===== src/rtl/rc4_prga_engine.sv =====
// RC4 PRGA sequencer: keystream generation, S swap, XOR with ciphertext and plaintext write-back.
// Latency 10 cycles per byte plus one DONE cycle; no backpressure, abort returns to IDLE next cycle.
module rc4_prga_engine #(
    parameter int LEN_W    = 5,
    parameter bit CHECK_EN = 1'b1
) (
    input  logic             clk,
    input  logic             rst_n,
    input  logic             start,
    input  logic             abort,
    input  logic             mode,
    input  logic [LEN_W-1:0] msg_len,
    input  logic [7:0]       chk_lo,
    input  logic [7:0]       chk_hi,
    output logic [7:0]       s_addr,
    output logic [7:0]       s_wrdata,
    output logic             s_wren,
    input  logic [7:0]       s_q,
    output logic [LEN_W-1:0] enc_addr,
    input  logic [7:0]       enc_q,
    output logic [LEN_W-1:0] dec_addr,
    output logic [7:0]       dec_wrdata,
    output logic             dec_wren,
    output logic             busy,
    output logic             done,
    output logic             pass,
    output logic [LEN_W-1:0] bytes_done
);

    typedef enum logic [3:0] {
        IDLE, INC_I, RD_SI, LAT_SI, RD_SJ, LAT_SJ, WR_SI,
        RD_F, LAT_F, WR_DEC, NEXT, DONE
    } state_t;

    state_t           state;
    logic [7:0]       i, j, si, sj, f, enc;
    logic [LEN_W-1:0] k, len_q;
    logic [7:0]       lo_q, hi_q;
    logic             mode_q, fail;
    logic [LEN_W-1:0] len_m1;
    logic             in_window;

    assign busy       = (state != IDLE);
    assign enc_addr   = k;
    assign dec_addr   = k;
    assign dec_wrdata = mode_q ? f : (f ^ enc);
    assign len_m1     = len_q - LEN_W'(1);
    assign in_window  = ((dec_wrdata >= lo_q) && (dec_wrdata <= hi_q)) || (dec_wrdata == 8'h20);

    // Memory-facing strobes are registered: each is set on the edge entering the state that owns it.
    always_ff @(posedge clk) begin
        if (!rst_n) begin
            state      <= IDLE;
            i          <= 8'd0;
            j          <= 8'd0;
            si         <= 8'd0;
            sj         <= 8'd0;
            f          <= 8'd0;
            enc        <= 8'd0;
            k          <= '0;
            len_q      <= '0;
            lo_q       <= 8'd0;
            hi_q       <= 8'd0;
            mode_q     <= 1'b0;
            fail       <= 1'b0;
            s_addr     <= 8'd0;
            s_wrdata   <= 8'd0;
            s_wren     <= 1'b0;
            dec_wren   <= 1'b0;
            done       <= 1'b0;
            pass       <= 1'b0;
            bytes_done <= '0;
        end else begin
            s_wren   <= 1'b0;
            dec_wren <= 1'b0;
            done     <= 1'b0;
            if (abort) begin
                state <= IDLE;
            end else begin
                case (state)
                    IDLE: if (start) begin
                        i          <= 8'd0;
                        j          <= 8'd0;
                        k          <= '0;
                        mode_q     <= mode;
                        len_q      <= msg_len;
                        lo_q       <= chk_lo;
                        hi_q       <= chk_hi;
                        fail       <= 1'b0;
                        bytes_done <= '0;
                        pass       <= (msg_len == '0);
                        if (msg_len == '0) begin
                            state <= DONE;
                            done  <= 1'b1;
                        end else begin
                            state <= INC_I;
                        end
                    end
                    INC_I: begin
                        i      <= i + 8'd1;
                        s_addr <= i + 8'd1;
                        state  <= RD_SI;
                    end
                    RD_SI: state <= LAT_SI;
                    LAT_SI: begin
                        si     <= s_q;
                        j      <= j + s_q;
                        s_addr <= j + s_q;
                        state  <= RD_SJ;
                    end
                    RD_SJ: begin
                        s_wrdata <= si;
                        s_wren   <= 1'b1;
                        state    <= LAT_SJ;
                    end
                    LAT_SJ: begin
                        sj       <= s_q;
                        s_addr   <= i;
                        s_wrdata <= s_q;
                        s_wren   <= 1'b1;
                        state    <= WR_SI;
                    end
                    WR_SI: begin
                        s_addr <= si + sj;
                        state  <= RD_F;
                    end
                    RD_F: state <= LAT_F;
                    LAT_F: begin
                        f        <= s_q;
                        enc      <= enc_q;
                        dec_wren <= 1'b1;
                        state    <= WR_DEC;
                    end
                    WR_DEC: begin
                        fail  <= CHECK_EN && !in_window;
                        state <= NEXT;
                    end
                    NEXT: begin
                        k          <= k + LEN_W'(1);
                        bytes_done <= k + LEN_W'(1);
                        if (fail || (k == len_m1)) begin
                            state <= DONE;
                            done  <= 1'b1;
                            pass  <= !fail;
                        end else begin
                            state <= INC_I;
                        end
                    end
                    DONE:    state <= IDLE;
                    default: state <= IDLE;
                endcase
            end
        end
    end

endmodule


===== config.mk =====
export PLATFORM = ihp-sg13g2
export DESIGN_NAME = rc4_prga_engine
export DESIGN_NICKNAME = d
export VERILOG_FILES = /design/src/rtl/rc4_prga_engine.sv
export SDC_FILE = /design/constraint.sdc
export NUM_CORES = 1
export LEC_CHECK = 0
export BUFFER_PORTS_ARGS = -buffer_cell sg13g2_buf_2
export CAP_MARGIN = 15
export CORE_MARGIN = 25
export CORE_UTILIZATION = 50
export DETAILED_ROUTE_END_ITERATION = 6
export GPL_TIMING_DRIVEN = 0
export PLACE_DENSITY = 0.72
export SKIP_CTS_REPAIR_TIMING = 1
export SLEW_MARGIN = 40
export SYNTH_ARGS = -nofsm -noshare
export SYNTH_HDL_FRONTEND = slang
export SYNTH_SLANG_ARGS = --single-unit
export TNS_END_PERCENT = 5

===== constraint.sdc =====
create_clock -name clk -period 4.25 [get_ports clk]
set_clock_uncertainty 0.05 [all_clocks]
set_input_delay 0.85 -clock clk [delete_from_list [all_inputs] [get_ports clk]]
set_output_delay 0.85 -clock clk [all_outputs]
set_load 0.02 [all_outputs]

======== Word-level counts from Yosys, hierarchy flattened ========
Cells that the tools add are included.
W data, S select, Z words.
word-level totals
  logic and storage cells ................. 93
  flip-flop bits (word level) ............. 100
  output and inout port bits .............. 44
operators by class
  mux-type cells .......................... 23
  $lt $le $gt $ge ......................... 2
  equal/unequal tests ..................... 14
  bitwise gates (word level) .............. 3
  reduce and logical (&&, ||, !) cells .... 27
  $add $sub $neg .......................... 5
operator list
  kind                   number
  $pmux W8 S2            3
  $pmux W4 S11           1
  $pmux W8 S4            1
  $add A8 B8 Y8          2
  $eq A4 B3 Y1 const B   4
  $mux W8                2
  $reduce_and A3 Y1      5
  $eq A4 B4 Y1 const B   3
  $mux W4                3
  $pmux W5 S2            1
  $reduce_and A2 Y1      5
  $reduce_bool A2 Y1     5
  $add A8 B1 Y8 const B  1
  $eq A4 B2 Y1 const B   2
  $eq A8 B6 Y1 const B   1
  $ge A8 B8 Y1           1
  $le A8 B8 Y1           1
  $mux W1                8
  $reduce_bool A4 Y1     2
  $xor A8 B8 Y8          1
  $pmux W1 S2            3
  $add A5 B1 Y5 const B  1
  $eq A5 B5 Y1           1
  $logic_not A5 Y1       1
  other kinds (11)       16

======== Logic depth before layout (Yosys ltp) ========
Gate-level depths: netlist of run 1.
  depth after elaboration ................. 7
  mapped depth ............................ 12
  gate-level depth less buffers ........... 9

======== Worst setup path before layout of run 1 ========
No wires, ideal clock.
  path kind ............................... input-to-reg
  start ................................... in s_q[2]
  end ..................................... reg j[7]
  library setup time ...................... 0.127 ns
  required time ........................... 4.073 ns
  path buffers ............................ 1
  arrival ................................. 1.904 ns
  setup slack ............................. 2.169 ns
  cell stages on the path ................. 9
  cells stage by stage .................... buf_2 -> a22oi_1 -> o21ai_1 -> a221oi_1 -> nor4_2 -> or4_1 -> nand3_1 -> mux2_1 -> o21ai_1
on the way
  longest elaborated chain between the ends .. 2
ends and longest elaborated chain
  what                  RTL line  source
  from (decl)           18        input logic [7:0] s_q,
  $add A8 B8 Y8         107       j <= j + s_q;
  $pmux W8 S2           80        case (state)
  to (signal assigned)  107
  to (decl)             36        logic [7:0] i, j, si, sj, f, enc;
No other way between the ends.
A chain may end at the register's enable or synchronous reset.

======== Worst setup path after layout of run 1 ========
  start ................................... in abort
  end ..................................... reg j[6]
on the way
  longest elaborated chain between the ends .. 2
ends and longest elaborated chain
  what                                RTL line  source
  from (decl)                         10        input logic abort,
  $not A1 Y1 (no source line)         -
  $reduce_and A3 Y1 (no source line)  -
No other way between the ends.

==> impl_metrics.py, run 1 <==
metrics = {
    "run_status": {
        "status": "finished with violations",
        "violations": "fanout limit",
    },
    "logic_synthesis": {
        "synth_warnings": 1,
        "yosysTopAreaCell": "dfrbpq_1",
        "synth_flop_cell": "dfrbpq_1",
        "synth_top_area_share": 0.4247,
        "synth_most_common_cell": "dfrbpq_1",
        "synth_common_cells": "dfrbpq_1, nor2_1, a21oi_1",
        "yosys.cell_types.count": 36,
        "syn_avg_cell_area_um2": 15.06,
        "syn-cell-area_um2": 11540,
        "ys_seq_elements": 100,
        "synthCells": 766,
        "synth_area_leaders": "dfrbpq_1, mux2_1, nor2_1",
        "seq_area_frac_synth": 0.4247,
    },
    "global_routing": {
        "grt_pass1_vias": 5674,
        "grt_use_total": 0.08428,
        "grt_overflow_total": 0,
        "antenna_found_initial": 0,
        "grt_pass1_wl_um": 39790,
        "grt_max_degree": 17,
    },
    "route": {
        "vias_per_cell": 5.718,
        "drc_errors": 0,
        "wire_per_inst_um": 25.71,
        "top_layer": "Metal4",
        "wirelength_um": 25920,
        "first_pass_iters": 4,
        "route.metal3.wl_um": 11200,
        "wl_metal4_um": 1330,
        "ant_nets": 0,
        "vias": 5764,
        "drt_iter0_markers": 475,
        "wl_metal2_um": 13380,
    },
    "clocking": {
        "cts_sinks": 100,
        "clockBufferDepth": 2,
        "htreeDepth": 4,
        "cts_tree": "done",
        "worstSkewPairLatency_ns": 0.30,
        "cts-root-buf": "buf_8",
        "path_clk_slew_ns": 0.03,
        "numCtsBuffers": 17,
    },
    "timing": {
        "fin_crit_sh": 0.5960,
        "maxSlewViolCount": 0,
        "fanout_violations": 1,
        "period_needed_ns": 2.533,
        "tns_ns": 0,
        "slew_headroom": 0.8446,
        "fmax_mhz": 394.8,
        "final-hold-violation-count": 0,
        "setup_viol": 0,
        "rsz0062_at_grt": "no",
        "worstMarginPinSlew_ns": 0.3897,
    },
    "finish": {
        "final_nets": 1040,
        "postLayoutCoreUtil": 0.6297,
        "antenna_cells": 0,
        "layout-drive-gt1-share": 0.1300,
        "syn_to_final_growth_pct": 21.67,
    },
    "setup_path": {
        "reg2reg_from": "state[0]",
        "cp-end-kind": "flop",
        "cp_max_fo": 8,
        "crit_chain": "buf_1 > buf_1 > nor4_1 > buf_2 > buf_1 > and2_1 > buf_2 > buf_1 > buf_8 > buf_1 > nand4_1 > a21oi_1",
        "critical_path.top_delay_family": "buffers and inverters",
        "cp.required_ns": 4.36,
        "r2r_end": "j[6]",
        "slowest_stage": "buf_1",
        "arrival_ns": 2.65,
        "cpMostUsedCell": "buf_1",
        "cp-start-kind": "input port",
        "max_stage_delay_ns": 0.22,
        "worstPathBufferInverterCount": 8,
        "crit_type": "in -> reg",
        "ff2ff_setup_slack_ns": 1.84,
        "worst_r2r_path_depth": 15,
    },
    "power_and_ir_drop": {
        "power.density_nw_per_um2": 163.8,
        "total_leakage_power_nw": 588.6,
        "vdd_drop_max_v": 0.006518,
    },
    "die": {
        "dieArea_um2": 40760,
        "ios": 86,
        "fp.coreArea_um2": 22290,
        "die_w_um": 201.9,
        "row_count": 39,
        "die_h_um": 201.9,
        "initial_core_util": 0.5175,
        "n_tap_cell": 0,
    },
    "placement": {
        "dp_hpwl_um": 20910,
        "portBuffers": 77,
        "gp_congestion": 0.5240,
    },
    "worst_hold_path": {
        "min_to": "pass",
        "hold_class": "reg -> reg",
        "hold_depth": 1,
        "hold_start": "fail",
    },
    "run": {
        "maxCapViolations": 0,
    },
}
registers in the layout (all words and copies together) (netlist names), 4 cells and up:
| register | count |
|---|---|
| enc | 8 |
| state | 4 |
| i | 8 |
| hi_q | 8 |
| f | 8 |
| sj | 8 |
| si | 8 |
| dec_addr | 5 |
| s_addr | 8 |
| len_q | 5 |
| s_wrdata | 8 |
| lo_q | 8 |
| j | 8 |
logic make-up after synthesis:
logic type | Yosys count | share of synthesized area
multiplexers | 47 | 0.07408
XOR/XNOR | 41 | 0.05159
flip-flops | 100 | 0.4247
AO/OA/AOI/OAI | 162 | 0.1407
other | 1 | 0.0006292
AND/OR/NAND/NOR | 317 | 0.2386
buffers and inverters | 98 | 0.06968
worst max-delay path by stage:
stage / from / to / slack, ns / cells after the start
floorplan: s_q[2] / j[7] / 2.17 / 9
global placement: s_q[2] / s_addr[5] / 1.93 / 9
detailed placement: abort / j[6] / 1.39 / 12
CTS: abort / j[6] / 1.70 / 12
global route: abort / j[6] / 1.51 / 12
finish: abort / j[6] / 1.72 / 12
cells in the final DEF (no fill, tap or decap):
master / netlist / final
buf_2: 13 / 90
a21oi_2: 2 / 2
buf_16: 0 / 16
nor2_2: 5 / 5
or4_1: 3 / 3
inv_1: 31 / 43
nand3_1: 24 / 24
a21oi_1: 62 / 62
buf_4: 6 / 6
and2_1: 51 / 51
o21ai_1: 56 / 56
dfrbpq_1: 100 / 100
tiehi: 1 / 100
nand2_2: 1 / 1
nand4_1: 4 / 4
nor4_1: 5 / 5
or2_1: 13 / 13
nor4_2: 2 / 2
or3_1: 2 / 2
a221oi_1: 15 / 15
mux2_2: 1 / 1
nor2_1: 82 / 82
xnor2_1: 26 / 26
nand2_1: 51 / 51
and3_1: 1 / 1
nor2b_1: 22 / 22
mux2_1: 46 / 46
buf_1: 43 / 80
nor3_2: 2 / 2
a21o_1: 7 / 7
a22oi_1: 20 / 20
nand3b_1: 5 / 5
nor3_1: 25 / 25
and4_1: 1 / 1
nand2b_1: 18 / 18
buf_8: 5 / 6
xor2_1: 15 / 15
worst register-to-register path: stages, from the launching register on:
cell and delay (ns):
dfrbpq_1 0.20, buf_8 0.08, buf_1 0.16, nand2_1 0.18, inv_1 0.08, a21oi_1 0.04
nor4_1 0.14, buf_2 0.14, buf_1 0.17, and2_1 0.13, buf_2 0.10, buf_1 0.22
buf_8 0.14, buf_1 0.20, nand4_1 0.15, a21oi_1 0.10
report_power, final:
| group | total (mW) | internal, mW | switching, mW |
|---|---|---|---|
| Sequential | 1.30 | 1.29 | 0.00735 |
| Clock | 0.870 | 0.572 | 0.298 |
| Combinational | 0.129 | 0.0541 | 0.0743 |
| Total | 2.30 | 1.92 | 0.380 |
routing by layer:
| layer | global-route usage | vias up |
|---|---|---|
| Metal1 | - | 3049 |
| Metal2 | 0.2146 | 2561 |
| Metal3 | 0.1280 | 154 |
| Metal4 | 0.004235 | 0 |
| Metal5 | 0 | - |
metrics by stage:
stage / cells / hold WS [ns] / worst slack [ns] / instance area, um2 / power [mW]
final: 1008 / 0.2491 / 1.717 / 14040 / 2.299
after global routing: 1008 / 0.2632 / 1.507 / 14040 / 2.363
after CTS: 1008 / 0.2489 / 1.696 / 14040 / 2.310
after detailed placement: 979 / 0.2408 / 1.385 / 13220 / 1.439
after global placement: 942 / 0.2324 / 1.928 / 12950 / 1.432
after floorplan: 865 / 0.2091 / 2.169 / 12250 / 1.394
area by class of cell:
| class | count | area [um2] |
|---|---|---|
| sequential | 100 | 4899 |
| fill | 1188 | 8254 |
| clock buffer | 17 | 749.3 |
| inverter | 31 | 168.7 |
| multi-input combinational | 567 | 5826 |
| tie | 100 | 725.8 |
| buffer | 67 | 635.0 |
| clock inverter | 12 | 65.32 |
| timing repair buffer | 114 | 967.1 |
Note: power is estimated with default switching activity, not from simulation.
==> inputs of run 2 (changes only) <==
Settings changed: PLACE_DENSITY 0.72 to 0.75.
Clock period 4.25 ns to 2.1 ns, I/O delays scaled along.
==> run 2 against run 1 <==
The flow still finishes with violations (fanout limit). Sequential share of layout area hardly changed. Utilization barely moved. Global-route usage down 0.084 points.
==> impl_metrics.py, run 2 (synthesized netlist as in run 1, its figures left out) <==
metrics = {
    "die": {
        "ios": 86,
        "dieArea_um2": 40760,
        "n_tap_cell": 0,
        "die_h_um": 201.9,
        "row_count": 39,
        "fp.coreArea_um2": 22290,
        "die_w_um": 201.9,
        "initial_core_util": 0.5175,
    },
    "setup_path": {
        "cp-end-kind": "flop",
        "cp.required_ns": 2.24,
        "cp-start-kind": "flop",
        "ff2ff_setup_slack_ns": 0.18,
        "worst_r2r_path_depth": 11,
        "crit_type": "reg -> reg",
        "reg2reg_from": "state[2]",
        "crit_start": "state[2]",
        "cp_max_fo": 8,
        "arrival_ns": 2.06,
        "r2r_end": "f[5]",
    },
    "placement": {
        "gp_congestion": 0.5070,
        "portBuffers": 77,
        "dp_hpwl_um": 20340,
        "place_ws_ns": 0.08444,
        "place_inst": 979,
    },
    "global_routing": {
        "grt_use_total": 0.08344,
        "grt_overflow_total": 0,
        "grt_pass1_vias": 5966,
        "antenna_found_initial": 0,
        "grt_pass1_wl_um": 39460,
        "grt_max_degree": 17,
    },
    "route": {
        "drc_errors": 0,
        "wirelength_um": 25340,
        "ant_nets": 0,
        "vias_per_cell": 5.659,
        "first_pass_iters": 7,
        "drt_iter0_markers": 356,
        "wire_per_inst_um": 25.14,
        "vias": 5704,
    },
    "power_and_ir_drop": {
        "p_comb_frac": 0.056,
        "seqPwrFrac": 0.567,
        "vdd_drop_max_v": 0.005214,
        "p_switching_mw": 0.7597,
        "p_clk_frac": 0.377,
        "p_int_mw": 3.883,
        "total_leakage_power_nw": 586.8,
        "swShare": 0.1636,
        "power.density_nw_per_um2": 330.7,
    },
    "worst_hold_path": {
        "hold_depth": 1,
        "min_to": "pass",
        "hold_class": "reg -> reg",
        "hold_start": "fail",
    },
    "timing": {
        "timing.hold.ws_ns": 0.2481,
        "rsz0062_at_grt": "no",
        "tns_ns": 0,
        "slew_headroom": 0.8560,
        "period_needed_ns": 1.924,
        "fanout_violations": 1,
        "fin_ws_ns": 0.1758,
        "final-hold-violation-count": 0,
        "fin_crit_sh": 0.9163,
        "setup_viol": 0,
        "worstMarginPinSlew_ns": 0.3610,
        "maxSlewViolCount": 0,
        "fmax_mhz": 519.7,
    },
    "clocking": {
        "cts_tree": "done",
        "cts_sinks": 100,
        "clockBufferDepth": 2,
        "worstSkewPairLatency_ns": 0.30,
        "cts-root-buf": "buf_8",
        "htreeDepth": 4,
        "path_clk_slew_ns": 0.03,
        "numCtsBuffers": 17,
    },
    "finish": {
        "layout-drive-gt1-share": 0.1329,
        "fin_cells": 1008,
        "antenna_cells": 0,
        "syn_to_final_growth_pct": 21.74,
        "postLayoutCoreUtil": 0.6300,
        "final_nets": 1040,
        "final_cell_mix": "dfrbpq_1, tiehi, buf_2",
    },
    "run": {
        "maxCapViolations": 0,
    },
    "run_status": {
        "violations": "fanout limit",
        "status": "finished with violations",
    },
}
[run 2: worst max-delay path by stage]
stage | end | slack [ns]
floorplan | j[7] | 0.45
global placement | j[7] | 0.24
detailed placement | j[7] | 0.08
CTS | si[7] | 0.09
global route | f[5] | 0.04
finish | f[5] | 0.18
[run 2: power by group through the flow]
stage          sequential (mW)  combinational [mW]  clock, mW
2_1_floorplan             2.65               0.167          0
3_3_place_gp              2.65               0.243          0
3_5_place_dp              2.66               0.257          0
4_1_cts                   2.63               0.259       1.78
5_1_grt                   2.63               0.289       1.85
6_report                  2.63               0.261       1.75
[run 2: metal layers]
layer	GRT usage	wire length, um	vias to the layer above
Metal1	-	-	3039
Metal2	0.2025	13180	2551
Metal3	0.1379	11530	109
Metal4	0	595	5
Metal5	0	44	-
[run 2: final cells by class]
type	instances	area [um2]
buffer	67	635.0
clock buffer	17	749.3
clock inverter	12	65.32
sequential	100	4899
fill	1200	8246
inverter	31	168.7
multi-input combinational	567	5830
tie	100	725.8
timing repair buffer	114	970.7
[run 2: stage by stage]
| stage | total power [mW] | cell area, um2 |
|---|---|---|
| finish | 4.644 | 14040 |
| global route | 4.772 | 14040 |
| CTS | 4.667 | 14040 |
| detailed placement | 2.912 | 13220 |
| global placement | 2.897 | 12950 |
| floorplan | 2.822 | 12250 |
[run 2: worst max-delay path, stage by stage, from the launching register on]
cell and delay (ns):
dfrbpq_1 0.19, buf_2 0.09, buf_1 0.18, inv_1 0.11, nand2_1 0.09, or4_1 0.10, buf_2 0.10, buf_1 0.24
buf_2 0.16, buf_1 0.20, mux2_1 0.21, and2_1 0.07
==> inputs of run 3 (changes only) <==
Settings changed: CORE_MARGIN 25 to 24.
==> run 3 against run 2 <==
Global-route usage grew 0.18 points. Utilization shrank 0.10 points. Critical path depth grew 4. Register-to-register slack lost 0.07 ns. Design area grew 0.15%. The run still ends with fanout limit unresolved. First-iteration DRC count shrank 0.84%. Power is essentially flat. Critical path type unchanged. Via count grew 1.6%. Largest power group unchanged.
==> impl_metrics.py, run 3 (synthesized netlist as in run 1, its figures left out) <==
metrics = {
    "run_status": {
        "status": "finished with violations",
        "violations": "fanout limit",
    },
    "power_and_ir_drop": {
        "vdd_drop_max_v": 0.01248,
        "power.density_nw_per_um2": 330.2,
        "total_leakage_power_nw": 585.8,
    },
    "setup_path": {
        "cp-end-kind": "flop",
        "max_stage_delay_ns": 0.20,
        "crit_type": "reg -> reg",
        "critical_path.top_delay_family": "buffers and inverters",
        "cp.required_ns": 2.22,
        "cp-start-kind": "flop",
        "cp_max_fo": 8,
        "cpMostUsedCell": "buf_2",
        "worstPathBufferInverterCount": 9,
        "slowest_stage": "dfrbpq_1",
        "crit_chain": "buf_8 > buf_2 > nand2_2 > inv_1 > a21oi_1 > nor4_2 > buf_2 > buf_2 > and2_1 > buf_2 > buf_4 > buf_8 > buf_2 > nand4_1 > a21oi_1",
        "arrival_ns": 2.12,
    },
    "route": {
        "wire_per_inst_um": 25.03,
        "ant_nets": 0,
        "first_pass_iters": 4,
        "vias": 5793,
        "drc_errors": 0,
        "vias_per_cell": 5.747,
        "wirelength_um": 25230,
        "drt_iter0_markers": 353,
    },
    "finish": {
        "antenna_cells": 0,
        "final_nets": 1040,
        "fin_cells": 1008,
        "final_cell_mix": "dfrbpq_1, tiehi, buf_2",
        "layout-drive-gt1-share": 0.1369,
        "syn_to_final_growth_pct": 21.92,
        "postLayoutCoreUtil": 0.6290,
    },
    "die": {
        "die_h_um": 199.9,
        "die_w_um": 199.9,
        "n_tap_cell": 0,
        "dieArea_um2": 39960,
        "ios": 86,
        "fp.coreArea_um2": 22360,
        "row_count": 39,
        "initial_core_util": 0.5159,
    },
    "timing": {
        "tns_ns": 0,
        "fin_crit_sh": 0.9497,
        "fmax_mhz": 501.4,
        "worstMarginPinSlew_ns": 0.3647,
        "fanout_violations": 1,
        "slew_headroom": 0.8546,
        "final-hold-violation-count": 0,
        "maxSlewViolCount": 0,
        "setup_viol": 0,
        "period_needed_ns": 1.994,
    },
    "global_routing": {
        "grt_max_degree": 17,
        "grt_overflow_total": 0,
        "grt_use_total": 0.08520,
        "grt_pass1_vias": 5852,
        "antenna_found_initial": 0,
        "grt_pass1_wl_um": 38820,
    },
    "placement": {
        "portBuffers": 77,
        "gp_congestion": 0.5161,
        "dp_hpwl_um": 20240,
        "place_inst": 979,
    },
    "clocking": {
        "path_clk_slew_ns": 0.03,
        "cts-root-buf": "buf_8",
        "cts_tree": "done",
        "htreeDepth": 4,
        "cts_sinks": 100,
        "numCtsBuffers": 17,
        "worstSkewPairLatency_ns": 0.30,
        "clockBufferDepth": 2,
    },
    "worst_hold_path": {
        "hold_class": "reg -> reg",
    },
    "run": {
        "maxCapViolations": 0,
    },
}
-- run 3: per-stage QoR --
stage	instance area, um2	hold slack (ns)	worst slack [ns]	power [mW]
global placement	12950	0.2270	0.2516	2.895
detailed placement	13220	0.2270	-0.3084	2.912
global route	14070	0.2484	-0.003323	4.767
finish	14070	0.2334	0.1056	4.644
floorplan	12250	0.2091	0.4490	2.822
CTS	14040	0.2386	-0.3276	4.662
-- run 3: cell type report --
cell class	count	area [um2]
fill	1214	8295
multi-input combinational	567	5841
sequential	100	4899
timing repair buffer	114	981.6
clock buffer	17	749.3
tie	100	725.8
buffer	67	635.0
inverter	31	168.7
clock inverter	12	65.32
-- run 3: worst reg2reg max path: stages (launching register included) --
cell and delay, ns:
dfrbpq_1 0.20, buf_8 0.08, buf_2 0.11, nand2_2 0.10
inv_1 0.08, a21oi_1 0.05, nor4_2 0.13, buf_2 0.13
buf_2 0.13, and2_1 0.11, buf_2 0.10, buf_4 0.14
buf_8 0.09, buf_2 0.13, nand4_1 0.14, a21oi_1 0.09
-- run 3: path summary, 6_finish.rpt --
check	startpoint	to	slack [ns]	cells after the start
setup / recovery	state[0]	j[6]	0.11	15
hold / removal	fail	pass	0.23	1
setup reg to reg	state[0]	j[6]	0.11	15
hold reg to reg	fail	pass	0.23	1
-- run 3: report_power, final --
| group | internal [mW] | switching (mW) | total [mW] |
|---|---|---|---|
| logic | 0.110 | 0.152 | 0.262 |
| clock network | 1.16 | 0.594 | 1.75 |
| registers | 2.62 | 0.0147 | 2.63 |
| total | 3.88 | 0.760 | 4.64 |
-- run 3: routing by layer --
| layer | global-route usage | up-vias | wire [um] |
|---|---|---|---|
| Metal1 | - | 3047 | - |
| Metal2 | 0.2104 | 2598 | 13150 |
| Metal3 | 0.1369 | 145 | 11130 |
| Metal4 | 0.001561 | 3 | 923 |
| Metal5 | 0 | - | 25 |
